<file path="src/rtl/urv_writeback_pkg.sv">
// Shared constants, FSM encoding and stage payload for the uRV writeback stage.
// Optional retired-instruction counter is enabled with KMKZ_WB_INSTRET_EN.
package urv_writeback_pkg;

  localparam int unsigned XLEN   = 32;
  localparam int unsigned RIDX_W = 5;
  localparam int unsigned FUN_W  = 3;
  localparam int unsigned CNT_W  = 64;

  localparam logic [FUN_W-1:0] KMKZ_LD_LB  = 3'b000;
  localparam logic [FUN_W-1:0] KMKZ_LD_LH  = 3'b001;
  localparam logic [FUN_W-1:0] KMKZ_LD_LW  = 3'b010;
  localparam logic [FUN_W-1:0] KMKZ_LD_LBU = 3'b100;
  localparam logic [FUN_W-1:0] KMKZ_LD_LHU = 3'b101;

  typedef enum logic {
    W_IDLE      = 1'b0,
    W_LOAD_WAIT = 1'b1
  } w_state_t;

  // Instruction held in the W stage
  typedef struct packed {
    logic              valid;
    logic              load;
    logic              rd_write;
    logic [RIDX_W-1:0] rd;
    logic [XLEN-1:0]   value;
    logic [FUN_W-1:0]  fun;
    logic [1:0]        addr;
  } wb_stage_t;

endpackage

</file>
<file path="src/rtl/urv_writeback_load_align.sv">
// Load return alignment: byte/half select by address, then sign or zero extension.
module urv_wb_load_align
  import urv_writeback_pkg::*;
(
  input  logic [XLEN-1:0]  i_data,
  input  logic [FUN_W-1:0] i_fun,
  input  logic [1:0]       i_addr,
  output logic [XLEN-1:0]  o_value
);

  logic [XLEN-1:0] w_sh;

  assign w_sh = i_data >> {i_addr, 3'b000};

  // Undefined funct3 codes fall through to a full-word load
  always_comb begin
    o_value = i_data;
    case (i_fun)
      KMKZ_LD_LB:  o_value = {{24{w_sh[7]}}, w_sh[7:0]};
      KMKZ_LD_LBU: o_value = {24'd0, w_sh[7:0]};
      KMKZ_LD_LH:  o_value = {{16{w_sh[15]}}, w_sh[15:0]};
      KMKZ_LD_LHU: o_value = {16'd0, w_sh[15:0]};
      default:     o_value = i_data;
    endcase
  end

endmodule

</file>
<file path="src/rtl/urv_writeback.sv">
// uRV W stage: registers X results, merges load returns, drives rd write and W->X bypass.
// Define KMKZ_WB_INSTRET_EN to add the 64-bit retired-instruction counter w_instret_o.
module urv_writeback
  import urv_writeback_pkg::*;
(
  input  logic              clk_i,
  input  logic              rst_i,
  input  logic              x_valid_i,
  input  logic [RIDX_W-1:0] x_rd_i,
  input  logic              x_rd_write_i,
  input  logic [XLEN-1:0]   x_rd_value_i,
  input  logic              x_load_i,
  input  logic [FUN_W-1:0]  x_fun_i,
  input  logic [1:0]        x_dm_addr_i,
  input  logic [XLEN-1:0]   dm_data_l_i,
  input  logic              dm_load_done_i,
  output logic              w_stall_req_o,
  output logic              w_valid_o,
  output logic [RIDX_W-1:0] w_rd_o,
  output logic [XLEN-1:0]   w_rd_value_o,
  output logic              w_rd_store_o,
  output logic              w_bypass_rd_write_o,
`ifdef KMKZ_WB_INSTRET_EN
  output logic [XLEN-1:0]   w_bypass_rd_value_o,
  output logic [CNT_W-1:0]  w_instret_o
`else
  output logic [XLEN-1:0]   w_bypass_rd_value_o
`endif
);

  w_state_t        r_state;
  w_state_t        w_state_next;
  wb_stage_t       r_stage;
  wb_stage_t       w_x_stage;
  logic [XLEN-1:0] w_aligned;
  logic            w_done;
  logic            w_x_is_load;

  urv_wb_load_align u_align (
    .i_data  (dm_data_l_i),
    .i_fun   (r_stage.fun),
    .i_addr  (r_stage.addr),
    .o_value (w_aligned)
  );

  always_comb begin
    w_x_stage          = '0;
    w_x_stage.valid    = x_valid_i;
    w_x_stage.load     = x_load_i;
    w_x_stage.rd_write = x_rd_write_i;
    w_x_stage.rd       = x_rd_i;
    w_x_stage.value    = x_rd_value_i;
    w_x_stage.fun      = x_fun_i;
    w_x_stage.addr     = x_dm_addr_i;
  end

  assign w_x_is_load   = x_valid_i & x_load_i;
  assign w_stall_req_o = (r_state == W_LOAD_WAIT) & ~dm_load_done_i;

  always_ff @(posedge clk_i or negedge rst_i) begin
    if (!rst_i) r_state <= W_IDLE;
    else        r_state <= w_state_next;
  end

  // A load completing in W lets the next instruction enter; stay put if it is also a load
  always_comb begin
    w_state_next = r_state;
    case (r_state)
      W_IDLE:      if (w_x_is_load) w_state_next = W_LOAD_WAIT;
      W_LOAD_WAIT: if (dm_load_done_i) w_state_next = w_x_is_load ? W_LOAD_WAIT : W_IDLE;
      default:     w_state_next = W_IDLE;
    endcase
  end

  always_ff @(posedge clk_i or negedge rst_i) begin
    if (!rst_i)              r_stage <= '0;
    else if (!w_stall_req_o) r_stage <= w_x_stage;
  end

  assign w_done = r_stage.valid &
                  (~r_stage.load | ((r_state == W_LOAD_WAIT) & dm_load_done_i));

  assign w_valid_o           = w_done;
  assign w_rd_o              = r_stage.rd;
  assign w_rd_value_o        = r_stage.load ? w_aligned : r_stage.value;
  assign w_rd_store_o        = w_done & r_stage.rd_write & (r_stage.rd != '0);
  assign w_bypass_rd_write_o = w_rd_store_o;
  assign w_bypass_rd_value_o = w_rd_value_o;

`ifdef KMKZ_WB_INSTRET_EN
  logic [CNT_W-1:0] r_instret;

  always_ff @(posedge clk_i or negedge rst_i) begin
    if (!rst_i)      r_instret <= '0;
    else if (w_done) r_instret <= r_instret + CNT_W'(1);
  end

  assign w_instret_o = r_instret;
`endif

endmodule
</file>
<file path="config.mk">
export PLATFORM = ihp-sg13g2
export DESIGN_NAME = urv_writeback
export DESIGN_NICKNAME = d
export VERILOG_FILES = /design/src/rtl/urv_writeback_pkg.sv /design/src/rtl/urv_writeback_load_align.sv /design/src/rtl/urv_writeback.sv
export SDC_FILE = /design/constraint.sdc
export NUM_CORES = 1
export LEC_CHECK = 0
export ABC_AREA = 0
export BUFFER_PORTS_ARGS = -buffer_cell sg13g2_buf_2
export CAP_MARGIN = 20
export CELL_PAD_IN_SITES_DETAIL_PLACEMENT = 0
export CELL_PAD_IN_SITES_GLOBAL_PLACEMENT = 1
export CORE_MARGIN = 20
export CORE_UTILIZATION = 27
export DETAILED_ROUTE_END_ITERATION = 6
export GPL_TIMING_DRIVEN = 0
export PLACE_DENSITY = 0.66
export SYNTH_ARGS = -nofsm -noshare
export SYNTH_HDL_FRONTEND = slang
export SYNTH_SLANG_ARGS = --single-unit
</file>
<file path="constraint.sdc">
create_clock -name clk_i -period 1.2 [get_ports clk_i]
set_input_delay 0.24 -clock clk_i [delete_from_list [all_inputs] [get_ports clk_i]]
set_output_delay 0.24 -clock clk_i [all_outputs]
set_load 0.02 [all_outputs]
</file>
==> results of run 1 <==
kinds of logic (layout without fill, tap and decap cells):
| logic type | Yosys count | after routing |
|---|---|---|
| flip-flops | 46 | 46 |
| AND/OR/NAND/NOR | 68 | 68 |
| AO/OA/AOI/OAI | 65 | 65 |
| buffers and inverters | 84 | 294 |
| multiplexers | 57 | 57 |
power breakdown:
group,total (mW),switching [mW],internal (mW)
Clock,1.03,0.427,0.604
Combinational,1.76,0.782,0.978
Sequential,2.24,0.0496,2.19
per-stage QoR:
step	power [mW]	cell area, sq um	worst slack, ns	std cells	utilization [%]
after global placement	3.55	6740	-0.198	472	35.4
after detailed placement	3.60	6930	-0.643	498	36.4
final	5.03	8170	-0.463	530	43.0
after global routing	5.23	8170	-0.545	530	43.0
after CTS	4.98	8000	-0.454	528	42.1
after floorplan	3.03	5360	-0.0560	320	-
state kept, by name, summed over array words and instances, names as in the netlist:
register and count:
r_stage 40, w_rd_o 5, r_state 1
metal layers:
layer   part of all wire, %  track usage (%)  vias to the layer above  routed length (um)
Metal1                    -                -                     1544                   -
Metal2                   53             17.9                     1315                9440
Metal4                  2.5            0.297                        2                 447
Metal3                   44             11.5                       65                7750
Metal5                 0.13                0                        -                  23
layout make-up:
| type | count | area, sq um |
|---|---|---|
| multi-input combinational | 190 | 2420 |
| timing repair buffer | 195 | 2510 |
| clock buffer | 14 | 249 |
| buffer | 57 | 575 |
| inverter | 26 | 145 |
| sequential | 46 | 2260 |
| fill | 1181 | 10800 |
| clock inverter | 2 | 10.9 |
what timing repair did:
item	4_1_cts	5_1_grt
resized for setup	65	19
setup buffers	14	3
pin swaps	18	13
setup endpoints to repair	65	66
worst max-delay path: stages, from the launching register on:
cell	delay, ns
dfrbpq_2	0.20
buf_8	0.08
buf_16	0.07
buf_16	0.07
buf_16	0.07
nor2b_2	0.14
a221oi_1	0.13
or2_1	0.16
a22oi_1	0.14
buf_2	0.12
buf_8	0.07
final timing paths:
path	startpoint	end	slack, ns	cells after the start
min reg2reg	r_stage[15]	r_stage[15]	0.30	2
max in group asynchronous	rst_i	r_stage[6]	0.18	4
max reg2reg	r_state	r_stage[4]	0.27	4
max	r_stage[0]	w_rd_value_o[8]	-0.46	10
min	x_dm_addr_i[0]	r_stage[0]	0.23	3
min in group asynchronous	rst_i	r_state	0.44	2
cell usage after synthesis:
library cell	n	share of area [%]
a21o_1	1	0.24
a22oi_1	22	4.5
or3_1	2	0.48
nand2_1	21	2.9
buf_4	1	0.27
a21oi_2	2	0.55
and3_1	1	0.24
mux2_2	3	1.1
nor2b_2	2	0.48
a21oi_1	11	1.9
a221oi_1	15	4.1
buf_2	8	1.4
nand2_2	11	2.3
nor2b_1	1	0.17
mux4_1	1	0.72
o21ai_1	14	2.4
buf_8	3	1.3
and2_1	2	0.34
mux2_1	53	18
buf_1	46	6.3
nand3_1	7	1.2
dfrbpq_1	46	43
or2_1	7	1.2
nor2_1	7	0.96
inv_2	2	0.27
nor4_1	1	0.21
nand2b_1	4	0.69
nor3_1	2	0.34
inv_1	24	2.5
==> out/qor.txt, run 1 <==
outcome = complete, but fails checks
failing checks = negative setup slack
global-route wire length before repair = 24,800 um
setup TNS = -23.01 ns
routed len/inst = 33.3 um
CTS Sinks = 46
leading cell type in the layout, fill and taps excluded = buf_2
All-Layer GR Usage = 7.22%
drc violations = 0
hold_ws = 0.225 ns
Fin. Hold Viols = 0
nets = 605
largest family of logic cells by synthesized area = multiplexers
Synth Cell Area = 0.00528 sq mm
WL final = 17,700 um
CP Max Fanout = 7
clock skew = 0.00214 ns
Slew Limit Fails = 0
XOR/XNOR share of the synthesized area = 0%
Yosys reg bits = 46
Longest Clk Path Bufs = 2
Vias = 2,926
Core Area = 0.0190 sq mm
Die Area = 0.0324 sq mm
Die H = 180 um
CP Launch Type = flip-flop
# Max-Cap Violations = 0
post-route ant nets = 0
unrepaired setup endpoints after global routing = true
io pins = 153
clock edge transition at the registers on the reported setup and hold paths = 0.03 ns
Max Freq = 601 MHz
WS Path Type = reg2out
sequential cell area fraction in the yosys report = 42.7%
endpoints failing setup = 64
Ys Warns = 1
Die Wd = 180 um
Vias/cell = 5.52
maximum vdd drop = 14.8 mV
CTS tree = built
Worst EP required = 0.96 ns
I/O Buffers = 152
Setup crit end kind = output port
fin crit share = 139%
Synth cell types = 29
Worst Hold Class = in2reg
Area Growth Syn to Fin = 54.7%
GPL Wtd Cong = 0.548
minimum clock period = 1.66 ns
leakage power = 749 nW
largest net degree at the start of global routing = 9
post-synthesis simple-gate area fraction = 11.5%
share of post-route cells with drive strength above 1 = 47.5%
Post-Syn Nets = 400
TAP cells = 0
max-fanout violation count = 0
root buf cell = buf_8
iteration count of the initial detailed-routing pass = 4
Antenna Cells = 0
normalized max-slew margin = 87.7%
initial core utilization = 27.8%
mux share of post-synthesis cell area = 20.1%
final setup margin = -0.463 ns
global route total overflow = 0
Compound-Gate Fraction of Synth Area = 13.7%
Mean Syn Cell Area = 16.5 sq um
Initial DRC Count = 113
initial antenna violation count = 0
hpwl dp = 14,400 um
arrival time at the worst endpoint = 1.42 ns
PD cells = 616 mW/mm^2
vias in the first global route = 3,204
commonest cells after routing, fill and taps aside = buf_2 (154), buf_8 (57), mux2_1 (47)
CTS Buf Count = 9
H-Tree Depth = 3
cells after synthesis = 320
later-pin clock latency in the skew report = 0.18 ns
Core Rows = 36
Worst-Margin Slew = 0.309 ns
hold buffer count at CTS = 0
No activity file was read; power rests on OpenSTA's default activity.
==> run 2: changes to the inputs <==
--- a/config.mk
+++ b/config.mk
@@ -13,8 +13,10 @@
 export CORE_MARGIN = 20
 export CORE_UTILIZATION = 27
 export DETAILED_ROUTE_END_ITERATION = 6
+export GPL_ROUTABILITY_DRIVEN = 0
 export GPL_TIMING_DRIVEN = 0
 export PLACE_DENSITY = 0.66
+export RECOVER_POWER = 50
 export SYNTH_ARGS = -nofsm -noshare
 export SYNTH_HDL_FRONTEND = slang
 export SYNTH_SLANG_ARGS = --single-unit
==> run 2 against run 1 <==
- the run still ends with negative setup slack unresolved
- clock skew is essentially flat
- combinational power is essentially flat
- sequential power is essentially flat
- clock power is essentially flat
- flip-flop and latch count is the same
- cell area shrank 0.49%
- cell count is the same
- critical path type unchanged
- critical endpoint unchanged
- largest cell class unchanged
- largest power group unchanged
==> out/qor.txt, run 2 (synthesis results as in run 1) <==
root buf cell = buf_8
normalized max-slew margin = 87.8% (+0.11 points)
Antenna Cells = 0 (unchanged)
dpl cells = 498 (unchanged)
reg-to-reg slack, setup = 0.22 ns (-0.05 ns)
global-route wire length before repair = 24,800 um (unchanged)
most used cell, CP = buf_16
CTS tree = built
global route total overflow = 0 (unchanged)
hpwl dp = 14,400 um (unchanged)
Crit path largest cell delay = 0.20 ns (about the same)
fin crit share = 138% (-0.79 points)
hold buffer count at CTS = 0 (unchanged)
Metal3 wire length = 7730 um (-0.19%)
initial core utilization = 27.8% (unchanged)
iteration count of the initial detailed-routing pass = 4 (unchanged)
Worst Hold Class = in2reg
FF-to-FF End = r_stage[22]
routed len/inst = 33.3 um (about the same)
Longest Clk Path Bufs = 2 (unchanged)
Die Area = 0.0324 sq mm (unchanged)
Worst EP required = 0.96 ns (about the same)
CTS Buf Count = 9 (unchanged)
Core Area = 0.0190 sq mm (unchanged)
largest net degree at the start of global routing = 9 (unchanged)
unrepaired setup endpoints after global routing = true
io pins = 153 (unchanged)
hold_ws = 0.225 ns (-0.000349 ns)
# Max-Cap Violations = 0 (unchanged)
largest reg by FF count = r_stage
Vias = 2,941 (+0.51%)
drc violations = 0 (unchanged)
pre-CTS setup slack = -0.643 ns (unchanged)
arrival time at the worst endpoint = 1.41 ns (about the same)
filler-free cell count of the finished design = 530 (unchanged)
Slew Limit Fails = 0 (unchanged)
WL Metal2 = 9390 um (-0.56%)
I/O Buffers = 152 (unchanged)
CP Max Fanout = 7 (unchanged)
Die Wd = 180 um (unchanged)
TAP cells = 0 (unchanged)
All-Layer GR Usage = 7.22% (unchanged)
Reg-to-Reg Start = r_state
clock skew = 0.00230 ns (+0.000162 ns)
nets = 605 (unchanged)
cell chain of the critical path = buf_8 > buf_16 > buf_16 > buf_16 > nor2b_2 > a221oi_1 > or2_1 > a22oi_1 > buf_2 > buf_8
Die H = 180 um (unchanged)
Worst-Margin Slew = 0.306 ns (-0.00277 ns)
worst r2r path cells = 4 (unchanged)
post-route ant nets = 0 (unchanged)
PD cells = 618 mW/mm^2 (+0.35%)
Critical Path Sink = w_rd_value_o[8]
Core Rows = 36 (unchanged)
CTS Sinks = 46 (unchanged)
failing checks = negative setup slack
WS Path Type = reg2out
later-pin clock latency in the skew report = 0.18 ns (about the same)
H-Tree Depth = 3 (unchanged)
outcome = complete, but fails checks
vias in the first global route = 3,204 (unchanged)
share of post-route cells with drive strength above 1 = 45.8% (-1.7 points)
clock edge transition at the registers on the reported setup and hold paths = 0.03 ns (about the same)
Slowest cell on crit path = dfrbpq_2
Fin. Hold Viols = 0 (unchanged)
endpoints failing setup = 65 (+1.6%)
leakage power = 750 nW (+0.21%)
final setup margin = -0.454 ns (+0.00943 ns)
CP Launch Point = r_stage[0]
leading cell type in the layout, fill and taps excluded = buf_2
Area Growth Syn to Fin = 54.0%
CP Launch Type = flip-flop
commonest cells after routing, fill and taps aside = buf_2 (148), buf_8 (56), buf_1 (53)
Vias/cell = 5.55 (+0.51%)
Max Freq = 605 MHz (+0.57%)
number of flip-flops in the largest register = 40 (unchanged)
maximum vdd drop = 14.8 mV (about the same)
initial antenna violation count = 0 (unchanged)
WL final = 17,700 um (about the same)
Initial DRC Count = 89 (-21%)
uppermost routed layer = Metal5
Metal4 routed WL = 509 um (+14%)
max-fanout violation count = 0 (unchanged)
Setup crit end kind = output port
minimum clock period = 1.65 ns (-0.00943 ns)
run 2: layer usage:
metal	vias up	GRT usage (%)
Metal1	1547	-
Metal2	1324	17.9
Metal3	67	11.5
Metal4	3	0.297
Metal5	-	0
run 2: how the worst min path moves through the flow:
stage	start	to	cells past startpoint
after floorplan	r_stage[44]	r_stage[44]	2
after CTS	x_dm_addr_i[0]	r_stage[0]	3
after global placement	r_stage[44]	r_stage[44]	2
after detailed placement	r_stage[44]	r_stage[44]	2
after global routing	x_dm_addr_i[0]	r_stage[0]	3
final	x_dm_addr_i[0]	r_stage[0]	3
run 2: cell type report:
class                      instances  area, sq um
buffer                            57          553
clock buffer                      14          249
clock inverter                     2         10.9
fill                            1185        10900
inverter                          26          145
multi-input combinational        190         2420
sequential                        46         2260
timing repair buffer             195         2500
run 2: power by group:
part | switching, mW | total [mW] | internal [mW]
combinational | 0.781 | 1.75 | 0.969
sequential | 0.0496 | 2.24 | 2.19
clock | 0.429 | 1.03 | 0.604
run 2: per-stage QoR:
stage | total power, mW | TNS [ns] | cell area (sq um) | util (%)
2_1_floorplan | 3.03 | -0.535 | 5360 | -
3_3_place_gp | 3.55 | -7.99 | 6740 | 35.4
3_5_place_dp | 3.60 | -29.68 | 6930 | 36.4
4_1_cts | 4.98 | -24.00 | 8000 | 42.1
5_1_grt | 5.22 | -29.21 | 8130 | 42.8
6_report | 5.02 | -23.25 | 8130 | 42.8
run 2: repair_timing:
action,4_1_cts,5_1_grt
pin swaps,18,13
setup buffers,14,3
resized for setup,65,19
endpoints found under the setup margin,65,66
run 2: critical path: cells and delay by family (launching register included):
family	cells	cell delay, ns
flip-flops	1	0.20
buffers and inverters	6	0.48
AND/OR/NAND/NOR	2	0.30
AO/OA/AOI/OAI	2	0.26
==> run 3: changes to the inputs <==
--- a/config.mk
+++ b/config.mk
@@ -14,8 +14,8 @@
 export CORE_UTILIZATION = 27
 export DETAILED_ROUTE_END_ITERATION = 6
 export GPL_ROUTABILITY_DRIVEN = 0
-export GPL_TIMING_DRIVEN = 0
-export PLACE_DENSITY = 0.66
+export HOLD_SLACK_MARGIN = 0.08
+export PLACE_DENSITY = 0.7
 export RECOVER_POWER = 50
 export SYNTH_ARGS = -nofsm -noshare
 export SYNTH_HDL_FRONTEND = slang
==> run 3 against run 2 <==
- the flow still finishes with violations (negative setup slack)
- largest power group unchanged
- fmax grew 9.5%
- total power shrank 7.0%
- clock power is essentially flat
- via count shrank 4.1%
==> out/qor.txt, run 3 (synthesis results as in run 1) <==
fill cell total of the finished layout = 1,218 (+2.8%)
global-route wire length before repair = 22,300 um (-10%)
H-Tree Depth = 3 (unchanged)
PD cells = 626 mW/mm^2 (+1.3%)
minimum clock period = 1.51 ns (-0.143 ns)
CP Launch Type = flip-flop
hold_ws = 0.225 ns (-0.000374 ns)
initial core utilization = 27.8% (unchanged)
routed len/inst = 31.3 um (-6.0%)
Logic pwr share = 30.4% (-4.4 points)
CTS Buf Count = 9 (unchanged)
leading cell type in the layout, fill and taps excluded = buf_2
failing checks = negative setup slack
Longest Clk Path Bufs = 2 (unchanged)
leakage power = 778 nW (+3.7%)
Slew Limit Fails = 0 (unchanged)
fin crit share = 126% (-12 points)
final setup margin = -0.311 ns (+0.143 ns)
Max Freq = 662 MHz (+9.5%)
TAP cells = 0 (unchanged)
outcome = complete, but fails checks
# Max-Cap Violations = 0 (unchanged)
switching share of power = 24.9% (-0.21 points)
WL final = 15,800 um (-10%)
io pins = 153 (unchanged)
Antenna Cells = 0 (unchanged)
Sw Pwr = 1.16 mW (-7.8%)
hpwl dp = 13,400 um (-7.3%)
Core Area = 0.0190 sq mm (unchanged)
WS Path Type = reg2out
maximum vdd drop = 16.5 mV (+11%)
vias in the first global route = 2,962 (-7.6%)
Die Wd = 180 um (unchanged)
max-fanout violation count = 0 (unchanged)
normalized max-slew margin = 90.6% (+2.8 points)
largest reg by FF count = r_stage
post-route ant nets = 0 (unchanged)
clock power share = 21.5% (+0.9 points)
CP Max Fanout = 7 (unchanged)
Vias/cell = 5.58 (+0.47%)
Initial DRC Count = 85 (-4.5%)
Setup crit end kind = output port
Worst Hold Class = in2reg
I/O Buffers = 152 (unchanged)
Core Rows = 36 (unchanged)
clock edge transition at the registers on the reported setup and hold paths = 0.03 ns (about the same)
All-Layer GR Usage = 6.48% (-0.75 points)
drc violations = 0 (unchanged)
largest net degree at the start of global routing = 9 (unchanged)
Die Area = 0.0324 sq mm (unchanged)
root buf cell = buf_8
nets = 581 (-4.0%)
commonest cells after routing, fill and taps aside = buf_2 (147), buf_1 (58), mux2_1 (47)
filler-free cell count of the finished design = 506 (-4.5%)
Vias = 2,821 (-4.1%)
endpoints failing setup = 64 (-1.5%)
Area Growth Syn to Fin = 41.3%
arrival time at the worst endpoint = 1.27 ns (-0.14 ns)
sequential share of power = 48.1% (+3.5 points)
clock skew = 0.00178 ns (-0.000530 ns)
initial antenna violation count = 0 (unchanged)
global route total overflow = 0 (unchanged)
CTS tree = built
share of post-route cells with drive strength above 1 = 43.1% (-2.8 points)
internal power component = 3.51 mW (-6.8%)
Worst EP required = 0.96 ns (about the same)
Die H = 180 um (unchanged)
CTS Sinks = 46 (unchanged)
hold buffer count at CTS = 0 (unchanged)
Worst-Margin Slew = 0.235 ns (-0.0715 ns)
dpl cells = 487 (-2.2%)
iteration count of the initial detailed-routing pass = 4 (unchanged)
later-pin clock latency in the skew report = 0.17 ns (about the same)
number of flip-flops in the largest register = 40 (unchanged)
unrepaired setup endpoints after global routing = true
Fin. Hold Viols = 0 (unchanged)
run 3: worst max-delay path, stage by stage (launching register included):
cell and delay [ns]:
dfrbpq_2 0.25, mux2_2 0.21, mux4_1 0.21, nand2_2 0.13, buf_8 0.12, nand2_2 0.08
buf_8 0.10
run 3: path summary, 6_finish.rpt:
| check | startpoint | endpoint | slack, ns | cells after the start |
|---|---|---|---|---|
| max | r_stage[0] | w_bypass_rd_value_o[20] | -0.31 | 6 |
| min | x_rd_value_i[11] | r_stage[16] | 0.22 | 3 |
| max reg2reg | r_state | r_stage[24] | 0.28 | 4 |
| min reg2reg | r_stage[17] | r_stage[17] | 0.31 | 2 |
| max in group asynchronous | rst_i | r_stage[17] | 0.35 | 3 |
| min in group asynchronous | rst_i | w_rd_o[4] | 0.51 | 2 |
run 3: layout make-up:
type                       instances  area, sq um  share of cell area, %
sequential                        46         2260                   30.3
clock inverter                     2         10.9                  0.146
timing repair buffer             228         2370                   31.8
clock buffer                      14          249                   3.33
inverter                          26          149                   1.99
multi-input combinational        190         2430                   32.5
run 3: timing repair:
item	CTS	global route
setup buffers	4	1
endpoints found under the hold margin	0	0
setup endpoints to repair	66	66
resized for setup	24	10
pin swaps	12	17
run 3: per-layer routing:
metal   GRT usage [%]  wire length (um)  up-vias
Metal5              0                 0        -
Metal4          0.198               243        0
Metal3           11.1              7430       27
Metal2           15.1              8170     1305
Metal1              -                 -     1489
run 3: power by group through the flow:
stage | logic [mW] | registers [mW] | clock network (mW)
2_1_floorplan | 0.789 | 2.24 | 0
3_3_place_gp | 1.25 | 2.26 | 0
3_5_place_dp | 1.27 | 2.26 | 0
4_1_cts | 1.37 | 2.25 | 1.03
5_1_grt | 1.52 | 2.26 | 1.10
6_report | 1.42 | 2.25 | 1.00
run 3: stage by stage:
step	setup WS, ns	TNS [ns]	power [mW]	utilization (%)	area [sq um]
global placement	-0.134	-5.98	3.51	36.1	6850
finish	-0.311	-17.50	4.67	39.3	7460
CTS	-0.313	-18.61	4.65	38.8	7370
detailed placement	-0.145	-6.71	3.53	36.1	6850
floorplan	-0.0560	-0.535	3.03	-	5360
global route	-0.399	-22.90	4.87	39.3	7460
